## src/rtl/uart_tx_arbiter.sv

```systemverilog
// uart_tx_arbiter
//   Round-robin arbiter and sequencer sharing one UART transmitter among NUM_REQ byte-stream
//   requesters. A winning byte is latched on its valid/ready handshake, the transmitter gets a
//   one-cycle tx_dv, the arbiter waits for tx_done (optionally guarded by a watchdog), inserts
//   an optional gap, then re-arbitrates.
//
//   Optional feature macro: UART_ARB_PACKET_LOCK_EN
//     When defined, accepting a byte with req_last=0 locks the grant to that requester until a
//     byte with req_last=1 is accepted, a watchdog abort occurs, or reset.
//     When undefined, req_last is ignored and every byte is re-arbitrated.
//
// Ports:
//   clk, reset            clock, synchronous active-high reset
//   req_valid/req_byte    per-requester byte offer; byte i at req_byte[8i+7:8i]
//   req_last              last byte of packet (packet-lock builds only)
//   req_ready             one-hot accept strobe, only ever set in idle
//   tx_dv/tx_byte         start pulse and byte to the transmitter
//   tx_active/tx_done     transmitter busy status and one-cycle completion pulse
//   grant_id              index of most recently accepted requester
//   busy                  arbiter not idle or transmitter active
//   timeout_err           one-cycle pulse when the watchdog aborts a transfer
module uart_tx_arbiter #(
    parameter int unsigned NUM_REQ        = 4,
    parameter int unsigned GAP_CYCLES     = 0,
    parameter int unsigned TIMEOUT_CYCLES = 0
) (
    input  logic                       clk,
    input  logic                       reset,
    input  logic [NUM_REQ-1:0]         req_valid,
    input  logic [8*NUM_REQ-1:0]       req_byte,
    input  logic [NUM_REQ-1:0]         req_last,
    output logic [NUM_REQ-1:0]         req_ready,
    output logic                       tx_dv,
    output logic [7:0]                 tx_byte,
    input  logic                       tx_active,
    input  logic                       tx_done,
    output logic [$clog2(NUM_REQ)-1:0] grant_id,
    output logic                       busy,
    output logic                       timeout_err
);

    localparam int unsigned IdW = $clog2(NUM_REQ);
    localparam logic [NUM_REQ-1:0] ReqOne = {{(NUM_REQ-1){1'b0}}, 1'b1};

    typedef logic [IdW-1:0] id_t;

    typedef enum logic [1:0] {
        StIdle,
        StLaunch,
        StWaitDone,
        StGap
    } state_e;

    state_e      state_q, state_d;
    id_t         last_grant_q, last_grant_d;
    id_t         grant_id_q, grant_id_d;
    logic [7:0]  tx_byte_q, tx_byte_d;
    logic [15:0] wdog_q, wdog_d;
    logic [7:0]  gap_q, gap_d;

`ifdef UART_ARB_PACKET_LOCK_EN
    logic lock_q, lock_d;
    id_t  lock_id_q, lock_id_d;
`else
    logic unused_req_last;
    assign unused_req_last = ^req_last;
`endif

    logic [NUM_REQ-1:0] eligible;
    id_t                winner;
    logic               any_valid;
    logic               wdog_expire;
    logic               gap_expire;
    state_e             after_done;

    // Round-robin pick: first eligible requester scanning upward from last_grant+1 with wrap.
    always_comb begin
        eligible = req_valid;
`ifdef UART_ARB_PACKET_LOCK_EN
        if (lock_q) begin
            eligible = req_valid & (ReqOne << lock_id_q);
        end
`endif
        winner    = '0;
        any_valid = 1'b0;
        for (int unsigned k = 1; k <= NUM_REQ; k++) begin
            if (!any_valid && eligible[id_t'((32'(last_grant_q) + k) % NUM_REQ)]) begin
                winner    = id_t'((32'(last_grant_q) + k) % NUM_REQ);
                any_valid = 1'b1;
            end
        end
    end

    // Watchdog fires in the cycle that is TIMEOUT_CYCLES after the tx_dv cycle.
    assign wdog_expire = (17'(wdog_q) + 17'd1) >= 17'(TIMEOUT_CYCLES);
    assign gap_expire  = (9'(gap_q) + 9'd1) >= 9'(GAP_CYCLES);
    assign after_done  = (GAP_CYCLES != 0) ? StGap : StIdle;

    always_comb begin
        state_d      = state_q;
        last_grant_d = last_grant_q;
        grant_id_d   = grant_id_q;
        tx_byte_d    = tx_byte_q;
        wdog_d       = wdog_q;
        gap_d        = gap_q;
        req_ready    = '0;
        tx_dv        = 1'b0;
        timeout_err  = 1'b0;
`ifdef UART_ARB_PACKET_LOCK_EN
        lock_d       = lock_q;
        lock_id_d    = lock_id_q;
`endif

        unique case (state_q)
            StIdle: begin
                if (any_valid) begin
                    req_ready  = ReqOne << winner;
                    tx_byte_d  = req_byte[{winner, 3'b000} +: 8];
                    grant_id_d = winner;
`ifdef UART_ARB_PACKET_LOCK_EN
                    // Pointer only moves when a packet ends, so a locked stream keeps priority.
                    if (req_last[winner]) begin
                        lock_d       = 1'b0;
                        last_grant_d = winner;
                    end else begin
                        lock_d    = 1'b1;
                        lock_id_d = winner;
                    end
`else
                    last_grant_d = winner;
`endif
                    state_d = StLaunch;
                end
            end

            StLaunch: begin
                tx_dv   = 1'b1;
                wdog_d  = '0;
                state_d = StWaitDone;
            end

            StWaitDone: begin
                // tx_done wins over a coincident watchdog expiry.
                if (tx_done) begin
                    gap_d   = '0;
                    state_d = after_done;
                end else if ((TIMEOUT_CYCLES != 0) && wdog_expire) begin
                    timeout_err = 1'b1;
                    gap_d       = '0;
                    state_d     = after_done;
`ifdef UART_ARB_PACKET_LOCK_EN
                    if (lock_q) begin
                        lock_d       = 1'b0;
                        last_grant_d = lock_id_q;
                    end
`endif
                end else if (wdog_q != 16'hFFFF) begin
                    wdog_d = wdog_q + 16'd1;
                end
            end

            StGap: begin
                if (gap_expire) begin
                    state_d = StIdle;
                end else if (gap_q != 8'hFF) begin
                    gap_d = gap_q + 8'd1;
                end
            end

            default: begin
                state_d = StIdle;
            end
        endcase
    end

    always_ff @(posedge clk) begin
        if (reset) begin
            state_q      <= StIdle;
            last_grant_q <= id_t'(NUM_REQ - 1);
            grant_id_q   <= '0;
            tx_byte_q    <= '0;
            wdog_q       <= '0;
            gap_q        <= '0;
`ifdef UART_ARB_PACKET_LOCK_EN
            lock_q       <= 1'b0;
            lock_id_q    <= '0;
`endif
        end else begin
            state_q      <= state_d;
            last_grant_q <= last_grant_d;
            grant_id_q   <= grant_id_d;
            tx_byte_q    <= tx_byte_d;
            wdog_q       <= wdog_d;
            gap_q        <= gap_d;
`ifdef UART_ARB_PACKET_LOCK_EN
            lock_q       <= lock_d;
            lock_id_q    <= lock_id_d;
`endif
        end
    end

    assign tx_byte  = tx_byte_q;
    assign grant_id = grant_id_q;
    assign busy     = (state_q != StIdle) || tx_active;

endmodule

```

## config.mk

```make
export PLATFORM = asap7
export DESIGN_NAME = uart_tx_arbiter
export DESIGN_NICKNAME = d
export VERILOG_FILES = /design/src/rtl/uart_tx_arbiter.sv
export SDC_FILE = /design/constraint.sdc
export NUM_CORES = 1
export LEC_CHECK = 0
export BUFFER_PORTS_ARGS = -buffer_cell BUFx2_ASAP7_75t_R
export CAP_MARGIN = 10
export CORE_AREA = 1 1 6.9 7.1
export CORNER = TC
export CTS_CLUSTER_DIAMETER = 5
export DETAILED_ROUTE_END_ITERATION = 10
export DIE_AREA = 0 0 7.9 8.1
export PLACE_DENSITY = 0.75
export SLEW_MARGIN = 25
export SYNTH_ARGS = -nofsm -noshare
export SYNTH_HDL_FRONTEND = slang
export SYNTH_SLANG_ARGS = --single-unit
```

## constraint.sdc

```tcl
# times in ps, capacitances in fF
create_clock -name clk -period 340 [get_ports clk]
set_input_delay 51 -clock clk [delete_from_list [all_inputs] [get_ports clk]]
set_output_delay 51 -clock clk [all_outputs]
set_load 2 [all_outputs]
```

==> summary.md, run 1 <==
| Metric | Value |
|---|---|
| Clock transition at the registers of the reported paths | `25 ps` |
| Vias in the first global route | `1,439` |
| Routed M4 length | `47 µm` |
| Routed WL | `361 µm` |
| CP endpoint kind | `output pin` |
| H-tree levels | `1` |
| Cell count after synthesis | `126` |
| Non-Filler Instances | `229` |
| Synth area leader | `DFFHQNx1` |
| Die area | `64.0 µm²` |
| M2 wire length | `118 µm` |
| Clock Path Buffers | `2` |
| Sequential cell area fraction in the yosys report | `28.4%` |
| PnR worst setup slack | `10.1 ps` |
| Unique masters post-synth | `23` |
| VDD IR max | `0.00579 V` |
| DP HPWL | `290 µm` |
| Row count | `22` |
| Dpl cells | `222` |
| Worst Hold Launch | `reset` |
| Avg Inst Size Synth | `0.114 µm²` |
| Worst Path Required | `289 ps` |
| Status | `completed` |
| Yosys warnings | `1` |
| Top-area cell type share of the netlist area | `28.4%` |
| Placeable Area | `34.6 µm²` |
| # Max-Cap Violations | `0` |
| Fin. Hold Viols | `0` |
| Via/cell ratio | `6.28` |
| Design Power | `182 µW` |
| Top-count cell post-synth | `INVx1` |
| DP Worst Slack | `39.9 ps` |
| Routed len/inst | `1.58 µm` |
| Tightest Pin Transition | `78.0 ps` |
| Grt total ovfl | `0` |
| Die X | `7.90 µm` |
| Hold Path Class | `in -> reg` |
| WS Path Type | `reg -> out` |
| Synth Register Bits | `14` |
| ANT nets after route | `0` |
| Critical path launch point | `last_grant_q[1]$_SDFFE_PP1P_` |
| Max FO, Critical Path | `12` |
| Layout net count | `230` |
| RR Startpoint | `last_grant_q[1]$_SDFFE_PP1P_` |
| M3 WL post-DR | `166 µm` |
| Worst skew pair latency | `41 ps` |
| Util after Layout | `58.1%` |
| DRC Markers | `0` |
| Synth-to-layout area growth | `39.8%` |
| CTS tree | `done` |
| Cells taking the most area after synthesis | `DFFHQNx1 (28%), AO221x1 (9.1%), OA211x2 (8.9%)` |
| Largest net degree at the start of global routing | `18` |
| Post-Syn Area | `14.4 µm²` |
| DRT Pass-1 Iters | `5` |
| IO Count | `61` |
| Clock root buffer | `BUFx2` |
| Unrepaired setup endpoints after global routing | `false` |
| CTS Buf Count | `3` |
| Die span in y | `8.10 µm` |
| Hold-fix buffers, CTS | `0` |
| Max Fclk | `3030 MHz` |
| Initial core utilization | `41.5%` |
| GRT Total Usage | `7.02%` |
| Share of post-route cells with drive strength above 1 | `56.2%` |
| First-pass GRT wire length | `576 µm` |
| Top_reg_cell synth | `DFFHQNx1` |
| Initial DRC count | `26` |
| Clock sinks | `14` |
| Fin. max-slew vios | `0` |
| Final worst path period need | `330 ps` |
| GPL Wtd Cong | `0.486` |
| Final setup viols | `0` |
| Pleak | `16.4 nW` |
| Syn Nets | `170` |
| Ys async rst share | `0%` |
| Power per cell area | `9060 nW/µm²` |
| Final period util | `97.0%` |
| Via count | `1,438` |
| Skew final | `2.10 ps` |
| Final TNS setup | `0 ps` |
| Post-synth top cells | `INVx1 (19), DFFHQNx1 (14), AND3x1 (13), OA211x2 (11), OA21x2 (11)` |
| N_diodes | `0` |
| Crit path DAT | `279 ps` |
| Startpoint Class | `register` |
| Buffers on Ports | `55` |
| Max-slew headroom | `75.6%` |
-- cells in the final DEF, fill, tap and decap left out, drive strengths merged, types with 6 or more instances in the layout --
cell / count
BUF: 67
INV: 20
DFFHQN: 14
AND3: 13
OA21: 11
OA211: 11
AND2: 10
AO21: 10
AO221: 10
NAND2: 6
-- per-stage QoR --
stage | hold WS [ps] | cell area (µm²)
3_3_place_gp | 69.0 | 19.2
4_1_cts | 20.1 | 19.9
5_1_grt | 21.3 | 20.1
6_report | 20.4 | 20.1
3_5_place_dp | 69.3 | 19.2
2_1_floorplan | 48.2 | 14.4
-- power breakdown --
group          switching (mW)  internal, mW
sequential            0.00379        0.0603
clock                  0.0156        0.0144
combinational          0.0401        0.0481
-- cell type report --
| type | count | area [µm²] |
|---|---|---|
| tie | 1 | 0.0437 |
| timing repair buffer | 63 | 4.77 |
| multi-input combinational | 83 | 8.72 |
| inverter | 20 | 0.889 |
| sequential | 14 | 4.08 |
| tap | 44 | 1.28 |
| fill | 212 | 14.5 |
| clock buffer | 4 | 0.335 |
-- worst paths after layout --
kind / to / slack [ps] / depth (start not counted)
worst max-delay path: req_ready[3] / 10 / 6
worst min-delay path: grant_id[1]$_SDFFE_PP0P_ / 20 / 2
worst max register to register: tx_byte[0]$_SDFFE_PP0P_ / 59 / 7
worst min register to register: grant_id[1]$_SDFFE_PP0P_ / 69 / 2
-- routing by layer --
metal / global-route usage (%) / share of wire, %
M5: 4.22 / 8.0
M2: 15.1 / 33
M4: 1.88 / 13
M7: 0 / 0
M6: 0 / 0
M3: 13.4 / 46
-- critical path: stages (launching register included) --
cell and delay (ps):
DFFHQNx1 68, INVx2 16, OA211x2 39, AO221x2 43, OR2x6 35, NOR2x1 12, BUFx2 22
-- state kept, by name, indices dropped and copies added, names as in the netlist --
signal,flops
grant_id,2
state_q,2
tx_byte,8
last_grant_q,2
-- timing repair --
item | in CTS | in global routing
pin swaps | 0 | 0
setup buffers | 3 | 0
setup endpoints to repair | 3 | 3
gates resized for setup | 2 | 4
-- kinds of logic (layout without fill, tap and decap cells) --
group / after synthesis / count (layout) / share of synthesized area, %
simple gates: 40 / 40 / 25.1
buf+inv: 28 / 87 / 12.3
flops: 14 / 14 / 28.4
compound gates: 43 / 43 / 33.9
other cells: 1 / 1 / 0.304
(Power assumes the default switching activity.)
==> run 2, diff against run 1 <==
--- a/config.mk
+++ b/config.mk
@@ -7,12 +7,12 @@
 export LEC_CHECK = 0
 export BUFFER_PORTS_ARGS = -buffer_cell BUFx2_ASAP7_75t_R
 export CAP_MARGIN = 10
-export CORE_AREA = 1 1 6.9 7.1
+export CORE_AREA = 1 1 7.6 6.2
 export CORNER = TC
 export CTS_CLUSTER_DIAMETER = 5
 export DETAILED_ROUTE_END_ITERATION = 10
-export DIE_AREA = 0 0 7.9 8.1
-export PLACE_DENSITY = 0.75
+export DIE_AREA = 0 0 8.6 7.2
+export PLACE_DENSITY = 0.79
 export SLEW_MARGIN = 25
 export SYNTH_ARGS = -nofsm -noshare
 export SYNTH_HDL_FRONTEND = slang
==> run 2 against run 1 <==
Against the previous run: sequential share of layout area up 0.45 points; clock power up 1%; non-clock buffer count down 1; sequential cell count unchanged; total power down 0.33%; cell area down 2.2%; cell count down 3.9%; routed wire length down 2.2%; via count down 3.9%; sequential power up 2%; worst setup slack worse by 2.4 ps.
==> summary.md, run 2 (synthesis results as in run 1) <==
| Metric | Value |
|---|---|
| Power per cell area | `9230 nW/µm²` |
| Worst skew pair latency | `43 ps` |
| VDD IR max | `0.00244 V` |
| Placeable Area | `31.8 µm²` |
| Pleak | `16.2 nW` |
| R2R Path End | `tx_byte[6]$_SDFFE_PP0P_` |
| # Max-Cap Violations | `0` |
| Die area | `61.9 µm²` |
| Initial core utilization | `45.3%` |
| Max-slew headroom | `75.4%` |
| DRT Pass-1 Iters | `4` |
| Routed WL | `353 µm` |
| Crit path DAT | `281 ps` |
| Buffers on Ports | `55` |
| First-pass GRT wire length | `570 µm` |
| Via count | `1,382` |
| Initial DRC count | `42` |
| Clock sinks | `14` |
| N_diodes | `0` |
| Reg2reg path depth | `7` |
| Fin. Hold Viols | `0` |
| Row count | `18` |
| Routed len/inst | `1.60 µm` |
| Synth-to-layout area growth | `36.8%` |
| Final TNS setup | `0 ps` |
| CTS Buf Count | `3` |
| Max FO, Critical Path | `12` |
| H-tree levels | `1` |
| Reg2reg setup slack | `49 ps` |
| Largest net degree at the start of global routing | `19` |
| Hold path depth | `2` |
| CP endpoint kind | `output pin` |
| GRT Total Usage | `7.15%` |
| Clock root buffer | `BUFx2` |
| Die X | `8.60 µm` |
| DP HPWL | `294 µm` |
| DRC Markers | `0` |
| Layout net count | `229` |
| Filler instances | `187` |
| Hold Path Class | `in -> reg` |
| Final worst path period need | `332 ps` |
| Clock transition at the registers of the reported paths | `25 ps` |
| Commonest non-fill, non-tap cell in the layout | `BUFx2` |
| Clock Path Buffers | `2` |
| Startpoint Class | `register` |
| Skew final | `3.34 ps` |
| IO Count | `61` |
| WHS Endpoint | `grant_id[1]$_SDFFE_PP0P_` |
| Grt total ovfl | `0` |
| ANT nets after route | `0` |
| WS Path Type | `reg -> out` |
| Via/cell ratio | `6.28` |
| Most frequent cells in the layout | `BUFx2 (58), INVx1 (19), DFFHQNx1 (14)` |
| Final setup viols | `0` |
| Fin. max-slew vios | `0` |
| Worst Path Required | `289 ps` |
| Util after Layout | `62.0%` |
| Final period util | `97.7%` |
| CTS tree | `done` |
| Die span in y | `7.20 µm` |
| Unrepaired setup endpoints after global routing | `false` |
| Status | `completed` |
| Max reg flops | `8` |
| Max Fclk | `3010 MHz` |
| Tightest Pin Transition | `78.7 ps` |
| Share of post-route cells with drive strength above 1 | `55.4%` |
| Vias in the first global route | `1,393` |
| RR Startpoint | `last_grant_q[1]$_SDFFE_PP1P_` |
| GPL Wtd Cong | `0.498` |
| Worst Hold Launch | `reset` |
==> run 2: cell type report <==
class | instances | area (µm²) | area share, %
multi-input combinational | 83 | 8.60 | 43.7
timing repair buffer | 62 | 4.68 | 23.8
sequential | 14 | 4.08 | 20.7
tap | 36 | 1.05 | 5.33
inverter | 20 | 0.889 | 4.52
clock buffer | 4 | 0.335 | 1.70
tie | 1 | 0.0437 | 0.222
==> run 2: report_power, final <==
group	internal [mW]	leakage [nW]	switching [mW]
logic	0.0470	12.7	0.0392
registers	0.0603	3.17	0.00478
clock network	0.0144	0.341	0.0161
==> run 2: metrics by stage <==
| step | worst slack, ps | hold slack [ps] | cells | cell area, µm² | power (mW) |
|---|---|---|---|---|---|
| after floorplan | 49.1 | 48.2 | 126 | 14.4 | 0.130 |
| after global placement | 43.4 | 68.9 | 214 | 19.0 | 0.149 |
| after detailed placement | 39.2 | 69.8 | 214 | 19.0 | 0.150 |
| after CTS | 1.97 | 19.8 | 220 | 19.6 | 0.181 |
| after global routing | 0.335 | 19.6 | 220 | 19.7 | 0.187 |
| final | 7.74 | 19.9 | 220 | 19.7 | 0.182 |
==> run 2: critical path: stages (launching register included) <==
cell	delay (ps)
DFFHQNx1	74
INVx2	18
OA211x2	40
AO221x1	36
OR2x6	35
NOR2x1	12
BUFx2	22
==> run 2: what timing repair did <==
| action | in CTS | in global routing |
|---|---|---|
| endpoints found under the setup margin | 3 | 2 |
| gates cloned | 0 | 0 |
| setup buffers | 2 | 0 |
| hold buffers | 0 | 0 |
| gates resized for setup | 1 | 3 |
==> run 2: how the worst max path moves through the flow <==
| stage | startpoint | endpoint | slack (ps) | cells after the start |
|---|---|---|---|---|
| 2_1_floorplan | last_grant_q[1]$_SDFFE_PP1P_ | req_ready[0] | 49 | 6 |
| 3_3_place_gp | last_grant_q[1]$_SDFFE_PP1P_ | req_ready[3] | 43 | 6 |
| 3_5_place_dp | last_grant_q[1]$_SDFFE_PP1P_ | req_ready[3] | 39 | 6 |
| 4_1_cts | last_grant_q[1]$_SDFFE_PP1P_ | req_ready[0] | 2 | 6 |
| 5_1_grt | last_grant_q[1]$_SDFFE_PP1P_ | req_ready[2] | 0.3 | 6 |
| 6_report | last_grant_q[1]$_SDFFE_PP1P_ | req_ready[3] | 8 | 6 |
==> run 2: layer usage <==
layer / part of all wire (%) / up-vias / routed length (µm) / track usage [%]
M7: 0 / - / 0 / 0
M3: 44 / 109 / 155 / 13.2
M5: 7.6 / 0 / 27 / 3.94
M1: - / 561 / - / -
M2: 36 / 676 / 128 / 14.9
M4: 12 / 36 / 42 / 3.32
M6: 0 / 0 / 0 / 0
==> run 3, diff against run 2 <==
==> constraint.sdc (replaced) <==
# times in ps, capacitances in fF
create_clock -name clk -period 340 [get_ports clk]
set_input_delay 51 -clock clk [delete_from_list [all_inputs] [get_ports clk]]
set_output_delay 51 -clock clk [all_outputs]
set_load 5 [all_outputs]
==> run 3 against run 2 <==
Against the previous run: worst hold slack lost 0.73 ps; cell area up 0.15%; critical path depth unchanged; clock skew is 0.94 ps lower; critical path type unchanged; largest cell class unchanged; largest power group unchanged.
==> summary.md, run 3 (synthesis results as in run 1) <==
| Metric | Value |
|---|---|
| DP HPWL | `307 µm` |
| CTS tree | `done` |
| Power per cell area | `9780 nW/µm²` |
| WS Path Type | `reg -> out` |
| H-tree levels | `1` |
| Reg2reg path depth | `7` |
| Worst Hold Launch | `reset` |
| Die area | `61.9 µm²` |
| CP max stage cell | `DFFHQNx2` |
| Row count | `18` |
| PnR worst setup slack | `6.08 ps` |
| Net Switching | `70.6 µW` |
| Int Power | `122 µW` |
| Fin. Hold Viols | `0` |
| Initial DRC count | `76` |
| Via/cell ratio | `6.54` |
| Max-slew headroom | `76.1%` |
| Skew final | `2.40 ps` |
| Crit path DAT | `283 ps` |
| Reg power frac | `33.6%` |
| Placeable Area | `31.8 µm²` |
| Die X | `8.60 µm` |
| GPL Wtd Cong | `0.501` |
| GRT Total Usage | `7.50%` |
| DP Worst Slack | `32.8 ps` |
| Synth-to-layout area growth | `37.0%` |
| IO Count | `61` |
| ANT nets after route | `0` |
| Share of post-route cells with drive strength above 1 | `57.1%` |
| Routed WL | `366 µm` |
| First-pass GRT wire length | `598 µm` |
| Startpoint Class | `register` |
| Clock sinks | `14` |
| Final worst path period need | `334 ps` |
| DRT Pass-1 Iters | `4` |
| Worst Path Required | `289 ps` |
| RR Startpoint | `last_grant_q[1]$_SDFFE_PP1P_` |
| Commonest non-fill, non-tap cell in the layout | `BUFx2` |
| Max FO, Critical Path | `12` |
| CTS Buf Count | `3` |
| Crit-path cells | `INVx2 > OA211x2 > AO221x1 > OR2x6 > NOR2x1 > BUFx3` |
| Max reg flops | `8` |
| Clock root buffer | `BUFx2` |
| Vias in the first global route | `1,404` |
| Layout net count | `229` |
| Routed len/inst | `1.66 µm` |
| Clock Path Buffers | `2` |
| Switching Fraction | `36.6%` |
| Status | `completed` |
| Die span in y | `7.20 µm` |
| Grt total ovfl | `0` |
| Pleak | `16.4 nW` |
| CP endpoint kind | `output pin` |
| Tightest Pin Transition | `76.5 ps` |
| Final period util | `98.2%` |
| N_diodes | `0` |
| Buffers on Ports | `55` |
| Fin. max-slew vios | `0` |
| Critical path launch point | `last_grant_q[1]$_SDFFE_PP1P_` |
| Max Fclk | `2990 MHz` |
| VDD IR max | `0.00209 V` |
| # Max-Cap Violations | `0` |
| Most frequent cells in the layout | `BUFx2 (55), INVx1 (19), DFFHQNx1 (13)` |
| Crit-path max cell delay | `74 ps` |
| Combinational Power Share | `50.4%` |
| Hold Path Class | `in -> reg` |
| Largest net degree at the start of global routing | `13` |
| Worst skew pair latency | `42 ps` |
| DRC Markers | `0` |
| Final setup viols | `0` |
| Filler instances | `199` |
| Hold WS | `19.2 ps` |
| Initial core utilization | `45.3%` |
| Via count | `1,438` |
| Power share of the clock group | `15.9%` |
| Clock transition at the registers of the reported paths | `26 ps` |
| Hold path depth | `2` |
[run 3: changes by cell type in the layout (fill, tap and decap cells not counted)]
| cell | change |
|---|---|
| AO221x1 | -1 |
| AO221x2 | +1 |
| BUFx2 | -3 |
| BUFx3 | +4 |
| BUFx6f | -1 |
| DFFHQNx1 | -1 |
| DFFHQNx2 | +1 |
| OR3x1 | -1 |
| OR3x2 | +1 |
[run 3: per-layer routing]
| layer | vias up | part of all wire (%) | track usage [%] | routed length [µm] |
|---|---|---|---|---|
| M3 | 98 | 43 | 13.7 | 158 |
| M4 | 37 | 10 | 2.93 | 37 |
| M7 | - | 0 | 0 | 0 |
| M1 | 561 | - | - | - |
| M6 | 0 | 0 | 0 | 0 |
| M2 | 742 | 37 | 15.2 | 135 |
| M5 | 0 | 9.3 | 5.32 | 34 |
[run 3: final cells by class]
class | instances | area [µm²] | area share, %
multi-input cells | 83 | 8.63 | 43.8
repair buffers | 62 | 4.67 | 23.7
flip-flops and latches | 14 | 4.10 | 20.8
inverters | 20 | 0.889 | 4.51
clock buffers | 4 | 0.335 | 1.70
well taps | 36 | 1.05 | 5.33
tie cells | 1 | 0.0437 | 0.222
[run 3: what timing repair did]
item	4_1_cts	5_1_grt
hold buffers	0	0
hold endpoints to repair	0	0
setup buffers	1	0
endpoints found under the setup margin	4	4
pin swaps	0	1
resized for setup	5	3
[run 3: power by group through the flow]
| stage | Combinational (mW) | Sequential [mW] | Clock, mW |
|---|---|---|---|
| after floorplan | 0.0736 | 0.0664 | 0 |
| after global placement | 0.0932 | 0.0664 | 0 |
| after detailed placement | 0.0944 | 0.0666 | 0 |
| after CTS | 0.0969 | 0.0646 | 0.0306 |
| after global routing | 0.101 | 0.0651 | 0.0322 |
| final | 0.0972 | 0.0648 | 0.0307 |
[run 3: final timing paths]
| check | to | slack, ps |
|---|---|---|
| max | req_ready[3] | 6 |
| min | grant_id[1]$_SDFFE_PP0P_ | 19 |
| max reg2reg | tx_byte[5]$_SDFFE_PP0P_ | 48 |
| min reg2reg | grant_id[1]$_SDFFE_PP0P_ | 69 |
[run 3: critical path, delay by kind of cell (launching register included)]
family | cells | cell delay [ps]
compound gates | 2 | 76
buf+inv | 2 | 40
flops | 1 | 74
simple gates | 2 | 47
[run 3: metrics by stage]
step                total power [mW]  utilization, %  TNS [ps]  cell area [µm²]  instances
floorplan                      0.140               -         0             14.4        126
detailed placement             0.161            60.1         0             19.1        215
finish                         0.193            62.1         0             19.7        220
global placement               0.160            60.1         0             19.1        215
CTS                            0.192            61.9         0             19.7        220
global route                   0.198            62.1    -0.742             19.7        220
